This design was run with a modified .lib file in place of the original IHP SG13G2 PDK's. Gate delays, capacitances and power were changed (see the excerpt below), so these are not the results of the original IHP SG13G2. The PDK's .lef, .gds and wire RC files are unchanged.

==> config.mk <==
export PLATFORM = ihp-sg13g2
export DESIGN_NAME = replay_buffer
export DESIGN_NICKNAME = d
export VERILOG_FILES = /design/src/rtl/replay_buffer.sv
export SDC_FILE = /design/constraint.sdc
export NUM_CORES = 2
export LEC_CHECK = 0
export ABC_AREA = 1
export BUFFER_PORTS_ARGS = -buffer_cell sg13g2_buf_2
export CAP_MARGIN = 10
export CORE_MARGIN = 24
export CORE_UTILIZATION = 30
export CTS_BUF_LIST = sg13g2_buf_2 sg13g2_buf_4 sg13g2_buf_8
export DETAILED_ROUTE_END_ITERATION = 8
export LIB_FILES = /design/modified/sg13g2_stdcell_typ_1p20V_25C.lib
export SYNTH_ARGS = -nofsm -noshare
export SYNTH_HDL_FRONTEND = slang
export SYNTH_SLANG_ARGS = --single-unit
==> constraint.sdc <==
create_clock -name clk -period 7.9 [get_ports clk]
set_input_delay 0.395 -clock clk [delete_from_list [all_inputs] [get_ports clk]]
set_output_delay 0.395 -clock clk [all_outputs]
set_load 0.01 [all_outputs]
==> src/rtl/replay_buffer.sv <==
// Replay buffer: records strobed bytes into a synchronous-read RAM and, on
// request, plays them back one at a time to a downstream transmitter.
module replay_buffer #(
  parameter int ADDR_W = 8
) (
  input  logic              clk,
  input  logic              rst,
  input  logic              ready,
  input  logic [7:0]        data,
  input  logic              record_en,
  input  logic              replay_start,
  input  logic              replay_en,
  input  logic              tx_busy,
  output logic              tx_start,
  output logic [7:0]        tx_data,
  output logic [ADDR_W:0]   count,
  output logic              overflow,
  output logic              replay_done
);

  localparam int              DEPTH   = 2 ** ADDR_W;
  localparam logic [ADDR_W:0] DEPTH_L = (ADDR_W + 1)'(DEPTH);

  typedef enum logic [2:0] {
    S_IDLE,
    S_FETCH,
    S_LATCH,
    S_SEND,
    S_GUARD,
    S_WAIT,
    S_DONE
  } state_t;

  state_t          state;
  logic [ADDR_W:0] rd_ptr;
  logic [7:0]      mem [DEPTH];
  logic [7:0]      ram_q;
  logic            rec_fire;
  logic            full;

  assign rec_fire = ready && record_en;
  assign full     = (count == DEPTH_L);

  // Recording bookkeeping: count saturates at DEPTH, a dropped byte sets the sticky overflow.
  always_ff @(posedge clk) begin
    if (rst) begin
      count    <= '0;
      overflow <= 1'b0;
    end else if (rec_fire) begin
      if (!full) count    <= count + 1'b1;
      else       overflow <= 1'b1;
    end
  end

  // RAM write port: append the received byte at the current fill level.
  // NOTE: the storage array has no reset; stale contents are never read because count restarts at 0.
  always_ff @(posedge clk) begin
    if (!rst && rec_fire && !full) mem[count[ADDR_W-1:0]] <= data;
  end

  // RAM read port: one-cycle latency, address held steady by the FSM during FETCH.
  always_ff @(posedge clk) begin
    ram_q <= mem[rd_ptr[ADDR_W-1:0]];
  end

  // Replay FSM: fetch, latch, launch one byte, then wait for the transmitter to drain.
  // NOTE: all state and registered outputs use non-blocking assignments so every branch sees pre-edge values.
  always_ff @(posedge clk) begin
    if (rst) begin
      state       <= S_IDLE;
      rd_ptr      <= '0;
      tx_start    <= 1'b0;
      tx_data     <= 8'h00;
      replay_done <= 1'b0;
    end else begin
      tx_start    <= 1'b0;
      replay_done <= (state == S_DONE);
      case (state)
        S_IDLE: begin
          if (replay_start) begin
            rd_ptr <= '0;
            state  <= (count == '0) ? S_DONE : S_FETCH;
          end
        end
        S_FETCH: state <= S_LATCH;
        S_LATCH: begin
          tx_data <= ram_q;
          state   <= S_SEND;
        end
        S_SEND: begin
          if (replay_en && !tx_busy) begin
            tx_start <= 1'b1;
            rd_ptr   <= rd_ptr + 1'b1;
            state    <= S_GUARD;
          end
        end
        // The transmitter only raises busy a cycle after tx_start, so skip one sample of it.
        S_GUARD: state <= S_WAIT;
        S_WAIT: begin
          if (!tx_busy) state <= (rd_ptr == count) ? S_DONE : S_FETCH;
        end
        S_DONE:  state <= S_DONE;
        default: state <= S_IDLE;
      endcase
    end
  end

endmodule
==> ihp-sg13g2_excerpts/config.mk <==
# Some lines of ihp-sg13g2/config.mk
# A value set with ?= is a default, which the design's own settings replace.
export DONT_USE_CELLS += \
sg13g2_lgcp_1 \
sg13g2_sighold \
sg13g2_slgcp_1 \
sg13g2_dfrbp_2
export CORE_MARGIN ?= 17.5
export PLACE_DENSITY ?= 0.65
export MIN_ROUTING_LAYER    ?= Metal2
export MAX_ROUTING_LAYER    ?= Metal5
==> ihp-sg13g2_excerpts/tech.lef <==
# Some lines of ihp-sg13g2/lef/sg13g2_tech.lef
LAYER Metal2
  TYPE ROUTING ;
  DIRECTION VERTICAL ;
  PITCH 0.48 ;
  WIDTH 0.20 ;
END Metal2
LAYER Metal3
  TYPE ROUTING ;
  DIRECTION HORIZONTAL ;
  PITCH 0.42 ;
  WIDTH 0.20 ;
END Metal3
LAYER Metal4
  TYPE ROUTING ;
  DIRECTION VERTICAL ;
  PITCH 0.48 ;
  WIDTH 0.20 ;
END Metal4
LAYER Metal5
  TYPE ROUTING ;
  DIRECTION HORIZONTAL ;
  PITCH 0.42 ;
  WIDTH 0.20 ;
END Metal5
# Some lines of ihp-sg13g2/lef/sg13g2_stdcell.lef
SITE CoreSite
  CLASS CORE ;
  SIZE 0.48 BY 3.78 ;
END CoreSite
==> ihp-sg13g2_excerpts/setRC.tcl <==
# Some lines of ihp-sg13g2/setRC.tcl
# Resistance in kohm and capacitance in pF, per um of wire. Final timing uses extracted values instead.
set_layer_rc -layer Metal2 -resistance 2.53519E-03 -capacitance 1.69121E-04
set_layer_rc -layer Metal3 -resistance 1.54329E-03 -capacitance 1.82832E-04
set_layer_rc -layer Metal4 -resistance 6.31424E-04 -capacitance 1.66454E-04
set_layer_rc -layer Metal5 -resistance 6.84051E-04 -capacitance 8.57431E-05
set_wire_rc -signal -resistance 2.07259E-03 -capacitance 1.73072E-04
set_wire_rc -clock -resistance 2.48603E-03 -capacitance 1.44812E-04
==> ihp-sg13g2_excerpts/modified/cells.lib <==
/* Modified .lib (not the original IHP SG13G2 values) */
/* Excerpt of the modified library that the flow read. Cells: for some kinds of gate, the type with
   the most instances after synthesis. It also covers part of the worst setup path after synthesis.
   Some of that path's arcs have their delay table, with only the index points near the path's slews
   and loads. The other tables are samples, cut to their first index points. Everything else is left
   out. */
/* /design/modified/sg13g2_stdcell_typ_1p20V_25C.lib (modified) */
library (sg13g2_stdcell_typ_1p20V_25C) {
  delay_model : table_lookup;
  capacitive_load_unit (1,pf);
  leakage_power_unit : "1pW";
  time_unit : "1ns";
  voltage_unit : "1V";
  nom_voltage : 1.2;
  power_lut_template (POWER_7x7ds1) {
    variable_1 : input_transition_time;
    variable_2 : total_output_net_capacitance;
  }
  lu_table_template (TIMING_DELAY_7x7ds1) {
    variable_1 : input_net_transition;
    variable_2 : total_output_net_capacitance;
  }
  power_lut_template (passive_POWER_7x1ds1) {
    variable_1 : input_transition_time;
  }
  cell (sg13g2_a21oi_1) {
    area : 9.072;
    cell_leakage_power : 52.6594;
    pin (Y) {
      direction : "output";
      function : "!((A1*A2)+B1)";
      timing () {
        related_pin : "A1";
        timing_sense : negative_unate;
        timing_type : combinational;
        cell_rise (TIMING_DELAY_7x7ds1) {
          index_1 ("0.0186, 0.0966, 0.174");
          index_2 ("0.001, 0.0234");
          values ( \
            "0.0684889, 0.260906", \
            "0.106066, 0.308297", \
            "0.126635, 0.34814" \
          );
        }
      }
    }
    pin (A1) {
      direction : "input";
      capacitance : 0.00298378;
    }
    pin (A2) {
      direction : "input";
      capacitance : 0.003019;
    }
    pin (B1) {
      direction : "input";
      capacitance : 0.00284951;
    }
  }
  cell (sg13g2_buf_1) {
    area : 7.2576;
    cell_leakage_power : 68.3965;
    pin (X) {
      direction : "output";
      function : "A";
    }
    pin (A) {
      direction : "input";
      capacitance : 0.00258026;
    }
  }
  cell (sg13g2_buf_16) {
    area : 45.36;
    pin (X) {
      direction : "output";
      function : "A";
      timing () {
        related_pin : "A";
        timing_sense : positive_unate;
        timing_type : combinational;
        cell_rise (TIMING_DELAY_7x7ds1) {
          index_1 ("0.0186, 0.0966, 0.174");
          index_2 ("0.001, 0.3744");
          values ( \
            "0.082835, 0.192314", \
            "0.138543, 0.249788", \
            "0.174678, 0.288908" \
          );
        }
      }
    }
    pin (A) {
      direction : "input";
      capacitance : 0.0194369;
    }
  }
  cell (sg13g2_dfrbpq_1) {
    area : 48.9888;
    cell_leakage_power : 290.994;
    pin (Q) {
      direction : "output";
      function : "IQ";
      timing () {
        related_pin : "CLK";
        timing_sense : non_unate;
        timing_type : rising_edge;
        cell_rise (TIMING_DELAY_7x7ds1) {
          index_1 ("0.0186, 0.0966");
          index_2 ("0.001, 0.0234, 0.039, 0.0648");
          values ( \
            "0.209458, 0.296885, 0.354928, 0.451234", \
            "0.259803, 0.348001, 0.4062, 0.502026" \
          );
        }
      }
    }
    pin (CLK) {
      direction : "input";
      capacitance : 0.00274198;
      internal_power () {
        rise_power (passive_POWER_7x1ds1) {
          index_1 ("0.0186, 0.0966, 0.174");
          values ( \
            "0.0086165, 0.00831519, 0.00833578" \
          );
        }
      }
    }
    pin (D) {
      direction : "input";
      capacitance : 0.00140542;
    }
    pin (RESET_B) {
      direction : "input";
      capacitance : 0.00503579;
    }
    ff (IQ,IQN) {
      clear : "RESET_B'";
      clocked_on : "CLK";
      next_state : "D";
    }
  }
  cell (sg13g2_inv_1) {
    area : 5.4432;
    cell_leakage_power : 34.0217;
    pin (Y) {
      direction : "output";
      function : "!(A)";
    }
    pin (A) {
      direction : "input";
      capacitance : 0.00263805;
    }
  }
  cell (sg13g2_inv_8) {
    area : 18.144;
    pin (Y) {
      direction : "output";
      function : "!(A)";
      timing () {
        related_pin : "A";
        timing_sense : negative_unate;
        timing_type : combinational;
        cell_rise (TIMING_DELAY_7x7ds1) {
          index_1 ("0.0186, 0.0966, 0.174");
          index_2 ("0.001, 0.1872");
          values ( \
            "0.0197614, 0.1024", \
            "0.03636, 0.153688", \
            "0.04429, 0.194402" \
          );
        }
      }
    }
    pin (A) {
      direction : "input";
      capacitance : 0.0206546;
    }
  }
  cell (sg13g2_nand2_1) {
    area : 7.2576;
    cell_leakage_power : 63.3716;
    pin (Y) {
      direction : "output";
      function : "!(A*B)";
      internal_power () {
        related_pin : "B";
        rise_power (POWER_7x7ds1) {
          index_1 ("0.0186, 0.0966, 0.174");
          index_2 ("0.001, 0.0234, 0.039");
          values ( \
            "0.00216751, 0.00233145, 0.00230402", \
            "0.001998, 0.00218019, 0.00218596", \
            "0.00212727, 0.00211166, 0.0021529" \
          );
        }
      }
    }
    pin (A) {
      direction : "input";
      capacitance : 0.00395372;
    }
    pin (B) {
      direction : "input";
      capacitance : 0.00408002;
    }
  }
  cell (sg13g2_nand2_2) {
    area : 10.8864;
    pin (Y) {
      direction : "output";
      function : "!(A*B)";
      timing () {
        related_pin : "A";
        timing_sense : negative_unate;
        timing_type : combinational;
        cell_fall (TIMING_DELAY_7x7ds1) {
          index_1 ("0.0186, 0.0966");
          index_2 ("0.001, 0.0468, 0.078");
          values ( \
            "0.0335884, 0.155469, 0.235932", \
            "0.0588837, 0.205561, 0.287001" \
          );
        }
      }
    }
    pin (A) {
      direction : "input";
      capacitance : 0.00766052;
    }
    pin (B) {
      direction : "input";
      capacitance : 0.00782699;
    }
  }
  cell (sg13g2_nor2_1) {
    area : 7.2576;
    cell_leakage_power : 63.8511;
    pin (Y) {
      direction : "output";
      function : "!(A+B)";
    }
    pin (A) {
      direction : "input";
      capacitance : 0.00425695;
    }
    pin (B) {
      direction : "input";
      capacitance : 0.00408668;
    }
  }
  cell (sg13g2_nor3_2) {
    area : 16.3296;
    pin (Y) {
      direction : "output";
      function : "!(A+B+C)";
      timing () {
        related_pin : "C";
        timing_sense : negative_unate;
        timing_type : combinational;
        cell_fall (TIMING_DELAY_7x7ds1) {
          index_1 ("0.0186, 0.0966, 0.174");
          index_2 ("0.001, 0.0468");
          values ( \
            "0.0365994, 0.125315", \
            "0.0724621, 0.20284", \
            "0.0908323, 0.260849" \
          );
        }
      }
    }
    pin (A) {
      direction : "input";
      capacitance : 0.00806357;
    }
    pin (B) {
      direction : "input";
      capacitance : 0.00805252;
    }
    pin (C) {
      direction : "input";
      capacitance : 0.00780059;
    }
  }
  cell (sg13g2_o21ai_1) {
    area : 9.072;
    cell_leakage_power : 73.4512;
    pin (Y) {
      direction : "output";
      function : "!((A1+A2)*B1)";
      timing () {
        related_pin : "A2";
        timing_sense : negative_unate;
        timing_type : combinational;
        cell_rise (TIMING_DELAY_7x7ds1) {
          index_1 ("0.0186, 0.0966, 0.174");
          index_2 ("0.001, 0.0234, 0.039");
          values ( \
            "0.0970831, 0.359164, 0.537402", \
            "0.14591, 0.418307, 0.597129", \
            "0.18018, 0.47608, 0.655629" \
          );
        }
      }
      internal_power () {
        related_pin : "B1";
        rise_power (POWER_7x7ds1) {
          index_1 ("0.0186, 0.0966");
          index_2 ("0.001, 0.0234");
          values ( \
            "0.0017434, 0.00227209", \
            "0.00158552, 0.00202911" \
          );
        }
      }
    }
    pin (A1) {
      direction : "input";
      capacitance : 0.00340527;
    }
    pin (A2) {
      direction : "input";
      capacitance : 0.00337401;
    }
    pin (B1) {
      direction : "input";
      capacitance : 0.00324173;
    }
  }
  cell (sg13g2_or2_1) {
    area : 9.072;
    cell_leakage_power : 54.0006;
    pin (X) {
      direction : "output";
      function : "(A+B)";
      timing () {
        related_pin : "A";
        timing_sense : positive_unate;
        timing_type : combinational;
        cell_rise (TIMING_DELAY_7x7ds1) {
          index_1 ("0.0186, 0.0966, 0.174");
          index_2 ("0.001, 0.0234");
          values ( \
            "0.057494, 0.124788", \
            "0.095401, 0.163229", \
            "0.119847, 0.188561" \
          );
        }
      }
    }
    pin (A) {
      direction : "input";
      capacitance : 0.00281437;
    }
    pin (B) {
      direction : "input";
      capacitance : 0.00261872;
    }
  }
  cell (sg13g2_tiehi) {
    area : 7.2576;
    cell_leakage_power : 25.5491;
    pin (L_HI) {
      direction : "output";
      function : "1";
    }
  }
  cell (sg13g2_xnor2_1) {
    area : 14.5152;
    cell_leakage_power : 114.913;
    pin (Y) {
      direction : "output";
      function : "!(A^B)";
      timing () {
        related_pin : "A";
        timing_sense : non_unate;
        timing_type : combinational;
        cell_rise (TIMING_DELAY_7x7ds1) {
          index_1 ("0.0186, 0.0966, 0.174");
          index_2 ("0.001, 0.0234");
          values ( \
            "0.0565719, 0.193872", \
            "0.0852153, 0.227326", \
            "0.103009, 0.256222" \
          );
        }
      }
    }
    pin (A) {
      direction : "input";
      capacitance : 0.00697102;
    }
    pin (B) {
      direction : "input";
      capacitance : 0.0063095;
    }
  }
}
Results with the modified .lib:
Word level (Yosys, flattened, before mapping)
Memory sizes are Yosys's and may differ from the RTL's. A register that Yosys moved wholly into a read port is not among the register bits.
Cells that the tools add are included.
{ "op_classes": {"n_mux": 12, "eq_ne": 11, "addsub": 2, "bitwise": 2, "n_reduce_logical": 15} }
{ "ops": {"columns": ["operator", "n"], "rows": [
  ["$pmux W3 S7", 1],
  ["$add A9 B1 Y9 const B", 2],
  ["$mux W9", 2],
  ["$pmux W9 S2", 1],
  ["$mux W3", 5],
  ["$eq A3 B3 Y1 const B", 3],
  ["$eq A9 B9 Y1", 1],
  ["$eq A9 B9 Y1 const B", 1],
  ["$logic_not A9 Y1", 1],
  ["$eq A3 B2 Y1 const B", 2],
  ["$ne A2 B2 Y1 const B", 3],
  ["$reduce_and A3 Y1", 2],
  ["$logic_and A1 B1 Y1", 4],
  ["$reduce_and A2 Y1", 2],
  ["$eq A3 B1 Y1 const B", 1],
  ["$logic_not A1 Y1", 3],
  ["$logic_not A3 Y1", 1],
  ["$mux W1", 3],
  ["$not A1 Y1", 2],
  ["$reduce_bool A2 Y1", 1],
  ["$reduce_or A2 Y1", 1]
]} }
{ "word_totals": {"wordCells": 50, "n_memories": 1, "ff_bits": 32, "out_inout_bits": 20, "mem_bits_rw": 2048, "in_bits": 15} }
{ "mem_list": {"columns": ["name", "words", "word_bits", "read_ports", "rd_ports_with_merged_regs", "wr", "line_no", "rtl"], "rows": [
  ["mem", 256, 8, 1, 1, 1, "36", "logic [7:0] mem [DEPTH];"]
]} }

Depth between registers and ports, before layout
{ "logic_depth": {"word_depth": 5, "ltp_mapped": 20, "ltp_nobuf": 15} }

Worst setup path after synthesis
Ideal clock, no wire load.
{ "synth_path": {"path_kind": "register to register", "start": "register count[0]", "end": "memory mem[32][0]", "stages_incl_launch_ff": 19, "path_buffers": 6, "required_ps": 7706, "arrival_time_ps": 2414, "setup_slack_ps": 5292, "path_cell_list": "dfrbpq_1 buf_16 inv_8 nand2_2 nor3_2 buf_8 nand3_1 nand2_2 inv_4 nand2_2 inv_8 nand3_1 nor2_2 buf_8 buf_16 nand2_2 buf_8 buf_16 o21ai_1"} }
{ "synth_between": {"elab_chain_len": 5} }
{ "synth_lines": {"columns": ["item", "line_no", "rtl"], "rows": [
  ["from (decl)", "16", "output logic [ADDR_W:0] count,"],
  ["from (signal assigned)", "50", "if (!full) count <= count + 1'b1;"],
  ["$eq A9 B9 Y1", "42", "assign full = (count == DEPTH_L);"],
  ["$logic_not A1 Y1", "58", "if (!rst && rec_fire && !full) mem[count[ADDR_W-1:0]] <= data;"],
  ["$logic_and A1 B1 Y1", "58", null],
  ["$mux W1", "58", null],
  ["$mux W1 (implied by the code)", "58", null],
  ["to (decl)", "36", null]
]} }
Several ways; a longest one is shown, not always the timed one.

Use of the excerpt's cells after synthesis
{ "synth_cells_by_type": {"columns": ["cell", "n", "total_area_um2"], "rows": [
  ["nand2_1", 3647, 26468.5],
  ["dfrbpq_1", 2088, 102288.6],
  ["o21ai_1", 2065, 18733.7],
  ["buf_1", 418, 3033.7],
  ["inv_1", 295, 1605.7],
  ["nand2_2", 124, 1349.9],
  ["buf_16", 77, 3492.7],
  ["nor2_1", 21, 152.4],
  ["a21oi_1", 18, 163.3],
  ["xnor2_1", 9, 130.6],
  ["inv_8", 4, 72.6],
  ["or2_1", 3, 27.2],
  ["nor3_2", 2, 32.7],
  ["tiehi", 1, 7.3],
  ["types not in the excerpt (14)", 3270, 37073.6],
  ["total", 12042, 194632.5]
]} }

Worst setup path after synthesis, arc by arc
Ideal clock, no wire load.
{ "synth_path_start": {"path_kind": "register to register", "launch_clock_arrival_ns": 0.0000} }
{ "synth_path_arcs": {"columns": ["cell", "pins", "edges", "input_transition_ns", "fanout", "load_cap_pF", "cell_delay_ns", "t_out_ns"], "rows": [
  ["dfrbpq_1", "CLK to Q", "rise to rise", 0.0000, 2, 0.0298, 0.3084, 0.3084],
  ["buf_16", "A to X", "rise to rise", 0.1723, 5, 0.0405, 0.1860, 0.4943],
  ["inv_8", "A to Y", "rise to fall", 0.0463, 3, 0.0154, 0.0320, 0.5264],
  ["nand2_2", "A to Y", "fall to rise", 0.0205, 4, 0.0206, 0.0599, 0.5863],
  ["nor3_2", "C to Y", "rise to fall", 0.0668, 1, 0.0096, 0.0802, 0.6665],
  ["buf_8", "A to X", "fall to fall", 0.0628, 9, 0.0588, 0.1549, 0.8214],
  ["nand3_1", "A to Y", "fall to rise", 0.0570, 2, 0.0109, 0.0843, 0.9057],
  ["nand2_2", "A to Y", "rise to fall", 0.0936, 2, 0.0140, 0.0994, 1.0051],
  ["inv_4", "A to Y", "fall to rise", 0.0788, 4, 0.0198, 0.0556, 1.0607],
  ["nand2_2", "A to Y", "rise to fall", 0.0459, 1, 0.0203, 0.0974, 1.1581],
  ["inv_8", "A to Y", "fall to rise", 0.0906, 7, 0.0359, 0.0566, 1.2147],
  ["nand3_1", "A to Y", "rise to fall", 0.0459, 3, 0.0229, 0.2301, 1.4448],
  ["nor2_2", "B to Y", "fall to rise", 0.2522, 1, 0.0099, 0.1919, 1.6367],
  ["buf_8", "A to X", "rise to rise", 0.1617, 7, 0.0438, 0.1950, 1.8317],
  ["buf_16", "A to X", "rise to rise", 0.0609, 10, 0.0779, 0.1358, 1.9674],
  ["nand2_2", "A to Y", "rise to fall", 0.0516, 1, 0.0096, 0.0692, 2.0366],
  ["buf_8", "A to X", "fall to fall", 0.0560, 7, 0.0425, 0.1415, 2.1781],
  ["buf_16", "A to X", "fall to fall", 0.0480, 10, 0.0369, 0.1236, 2.3017],
  ["o21ai_1", "A2 to Y", "fall to rise", 0.0353, 1, 0.0014, 0.1122, 2.4139]
]} }
{ "synth_path_end": {"arrival_time_ns": 2.4139, "required_ns": 7.7063, "setup_slack_ns": 5.2924} }

Results with the modified .lib:
==> results.md <==
- The run finished, with violations left.
- The final reports fail on fanout limit.
- Summed over all layers, the routed wires come to about 430000 µm.
- The clock reaches the later pin of the worst-skew pair after ~0.9 ns.
- Input and output buffers added on the ports amount to 34.
- By startpoint and endpoint, the worst setup path is classified as reg -> reg.
- The synthesized design contains approximately 2100 register bits.
- Clock tree synthesis found a total of approximately 2100 sinks.
- The clock tree synthesis step divided the H-tree into 6 levels.
- From left edge to right edge, the die measures between 800 and 900 µm.
- The number of different library cells used by synthesis comes to 28.
- Adding up every negative setup slack in the final design gives 0 ns.
- In this run, the number of DRC markers left after iteration 0 of detailed routing was around 4700.
- TritonCTS created approximately 340 clock buffers.
- The post-synthesis area per instance is between 15 and 20 µm².
- Across the placement rows, the number of tap cells is 0.
- Across the VDD grid, the largest voltage drop is around 6.3 mV.
- The first global-routing pass estimated around 630000 µm of wire.
- In the final layout, the share of cells above drive strength 1 is between 3 and 4%.
- The post-CTS resize count is 0.
- The number of buffers on the longest clock path is 4.
- For the worst setup path, the data required time is 8.61 ns.
- The post-detailed-route wirelength per cell is ~29 µm.
- For this run, design rule violations remaining after detail routing come to 0.
- Detailed routing placed a total of roughly 17000 µm of wire on Metal4.
- The maximum number of pins on one net before global-route repair is 17.
- Across all layers, the routed design uses between 80000 and 90000 vias.
- After synthesis, the largest area contributor takes up between 50% and 60% of total cell area.
- The boundary pin count is 35.
- Yosys attributes the largest share of cell area to sg13g2_dfrbpq_1, sg13g2_nand2_1, sg13g2_o21ai_1, sg13g2_nand3_1, sg13g2_buf_8.
- The count of nets after finishing is around 15000.
- Global routing used under 10% of the available tracks.
- In the final layout, the multi-input gates occupy between 70000 and 80000 µm².
- Dividing total power by cell area gives a power density of 93.69 nW/µm².
- The pre-antenna-repair detailed-routing pass consisted of 5 iterations.
- The max-fanout violation count was 1.
- Of all nets on the critical path, the largest fanout is 8.
- The count of mapped cells out of synthesis is roughly 12000.
- The vertical die dimension is around 850 µm.
- The class of the most critical hold timing path is in -> reg.
- Clock tree synthesis selected as its root buffer the cell sg13g2_buf_8.
- The element type at the critical path start is a flop.
- The sequential element share of the synthesized area is 52.55%.
- The number of cells on the worst reg-to-reg path is 17.
- For this run, the number of standard cells in the final layout without fillers is between 10000 and 15000.
- The launch instance of the worst register-to-register path is rd_ptr[0].
- The portion of the clock cycle consumed by the worst path in the final layout is between 60% and 70%.
- The number of pins exceeding their max-slew limit in the final report is 0.
- The tool flagged a number of max-cap violations equal to 0.
- The register-to-register path setup slack is about 2.5 ns.
- The worst setup path is captured at a flop.
- The routed design could run at a clock period as short as around 5.4 ns.
- The floorplan has roughly 210 rows.
- The clock tree from TritonCTS is built.
- The routed length on Metal3 is 199600 µm.
- The largest area contributor in the netlist is sg13g2_dfrbpq_1.
- The peak clock frequency supported by timing is around 0.19 GHz.
- The final weighted congestion in routability-driven placement is between 0.4 and 0.5.
- For this run, the number of Yosys warnings is 1.
- For the worst setup path, the data arrival time is slightly above 6 ns.
- The actual slew at the worst max-slew pin is around 1.8 ns.
- The number of cells after detailed placement is 14432.
- The area used by sequential logic in the layout is between 100000 and 150000 µm².
- The core area is about 650000 µm².
- The half-perimeter wire length after detailed placement is about 330000 µm.
- Dividing the detail-routed via count by the number of cells gives 5.806.
- The clock arrives with roughly 0.032 ns of skew.
- The final antenna diode count is 0.
- Setup violations remaining at the end of the flow were counted as 0.
- The number of hold-slack violations in the final timing report is 0.
- The number of global-route vias before repair is about 85000.
- The starting utilization of the core area is between 30% and 40%.
- In this run the critical register-to-register path is captured at ram_q[1].
- The die covers about 730000 µm².
- Headroom to the max-slew limit came out at between 20% and 30%.
- In this run the worst setup path terminates at ram_q[1].
- The layout-stage area growth over the synthesis result is 7.958%.
- In this run the worst setup path begins at rd_ptr[0].
- The number of fillers in the final layout is around 43000.
- The total overflow left after global routing is 0.
- The detailed router put a total of about 210000 µm of wire on Metal2.
- Setup repair after global routing left no endpoint under its margin.
- The detail route stage leaves a number of antenna-violating nets equal to 0.
- The reported leakage power is 12710 nW.
- The cell area after synthesis is a little under 200000 µm².
- The clock transition at the register clock pins on the worst setup and hold paths after CTS is about 0.05 ns.
- The initial antenna violation count is 3.
## worst max-delay path, stage by stage, from the launching register on
cell and delay (ns):
sg13g2_dfrbpq_1 0.36, sg13g2_inv_1 0.29, sg13g2_buf_1 0.50, sg13g2_buf_1 0.54, sg13g2_buf_1 0.45, sg13g2_buf_1 0.33
sg13g2_buf_1 0.35, sg13g2_buf_1 0.42, sg13g2_buf_1 0.39, sg13g2_nand2b_1 0.14, sg13g2_nand3_1 0.09, sg13g2_nand4_1 0.14
sg13g2_nand3_1 0.10, sg13g2_nand3_1 0.14, sg13g2_nand3_1 0.17, sg13g2_nand3_1 0.44, sg13g2_nand3_1 0.24, sg13g2_nand2_1 0.09
## registers in the layout (all words and copies together), names as in the netlist
register     cells
mem           2048
count            9
rd_ptr           9
ram_q            8
tx_data          8
state            3
overflow         1
replay_done      1
tx_start         1
## cells in the mapped netlist, drive strengths merged
| library cell | number |
|---|---|
| a21o | 1 |
| a21oi | 18 |
| a221oi | 2 |
| buf | 1248 |
| dfrbpq | 2088 |
| inv | 309 |
| nand2 | 3771 |
| nand2b | 916 |
| nand3 | 1159 |
| nand3b | 147 |
| nand4 | 266 |
| nor2 | 31 |
| nor2b | 1 |
| nor3 | 7 |
| o21ai | 2065 |
| or2 | 3 |
| tiehi | 1 |
| xnor2 | 9 |
## cell type report
class,count,share of cell area [%]
inverters,309,0.8454
repair buffers,1557,5.473
clock inverters,1,0.005181
multi-input cells,8396,33.72
clock buffers,362,4.064
tie cells,2088,7.212
flip-flops and latches,2088,48.68
## timing repair
action                                 4_1_cts  5_1_grt
hold buffers                                 5        1
endpoints found under the hold margin       10        2
setup buffers                                0        0
## kinds of logic (layout without fill, tap and decap cells)
family	after synthesis	after routing	synth area share, %
other	1	2088	0.003729
XOR/XNOR	9	9	0.06712
flip-flops	2088	2088	52.55
AND/OR/NAND/NOR	6301	6301	26.60
buffers and inverters	1557	2229	11.04
AO/OA/AOI/OAI	2086	2086	9.730
## metrics by stage
stage / utilization (%) / power, mW / hold WS [ns] / setup WS, ns / instance area [µm²]
floorplan: - / 12.43 / 0.3816 / 5.292 / 209800
global placement: 31.21 / 12.94 / 0.3989 / 2.570 / 201500
detailed placement: 31.21 / 12.94 / 0.4060 / 2.471 / 201500
CTS: 32.55 / 19.67 / 0.03504 / 2.440 / 210100
global route: 32.55 / 20.27 / 0.05477 / 2.056 / 210100
finish: 32.55 / 19.69 / 0.2278 / 2.506 / 210100
## cell usage in the layout (no fill, tap or decap), types with 8 or more instances in the layout
cell and count:
sg13g2_nand2_1 3647, sg13g2_nor2_2 11, sg13g2_nor2_1 20, sg13g2_nand3b_1 147
sg13g2_tiehi 2088, sg13g2_nand4_1 266, sg13g2_nand3_1 1159, sg13g2_inv_1 295
sg13g2_dfrbpq_1 2088, sg13g2_nand2b_1 916, sg13g2_a21oi_1 18, sg13g2_buf_2 60
sg13g2_inv_4 8, sg13g2_buf_1 1486, sg13g2_nand2_2 124, sg13g2_o21ai_1 2065
sg13g2_xnor2_1 9, sg13g2_buf_8 362
## worst min-delay path by stage
stage,startpoint,end,depth (start not counted)
2_1_floorplan,mem[117][0],mem[117][0],2
3_3_place_gp,mem[145][2],mem[145][2],2
3_5_place_dp,mem[137][2],mem[137][2],2
4_1_cts,data[1],mem[33][1],3
5_1_grt,data[5],mem[121][5],3
6_report,data[5],mem[121][5],3
## where the power goes
group          switching [mW]  internal, mW
registers              0.0364          11.2
logic                    1.14         0.428
clock network            2.90          4.00
total                    4.08          15.6
## per-layer routing
metal / vias to the layer above / track usage, % / share of wire, %
Metal5: - / 0 / 0.044
Metal4: 17 / 0.1404 / 3.9
Metal3: 2046 / 12.59 / 46
Metal2: 39525 / 17.02 / 50
Metal1: 44343 / - / -
Power figures use the tool's default switching activity.
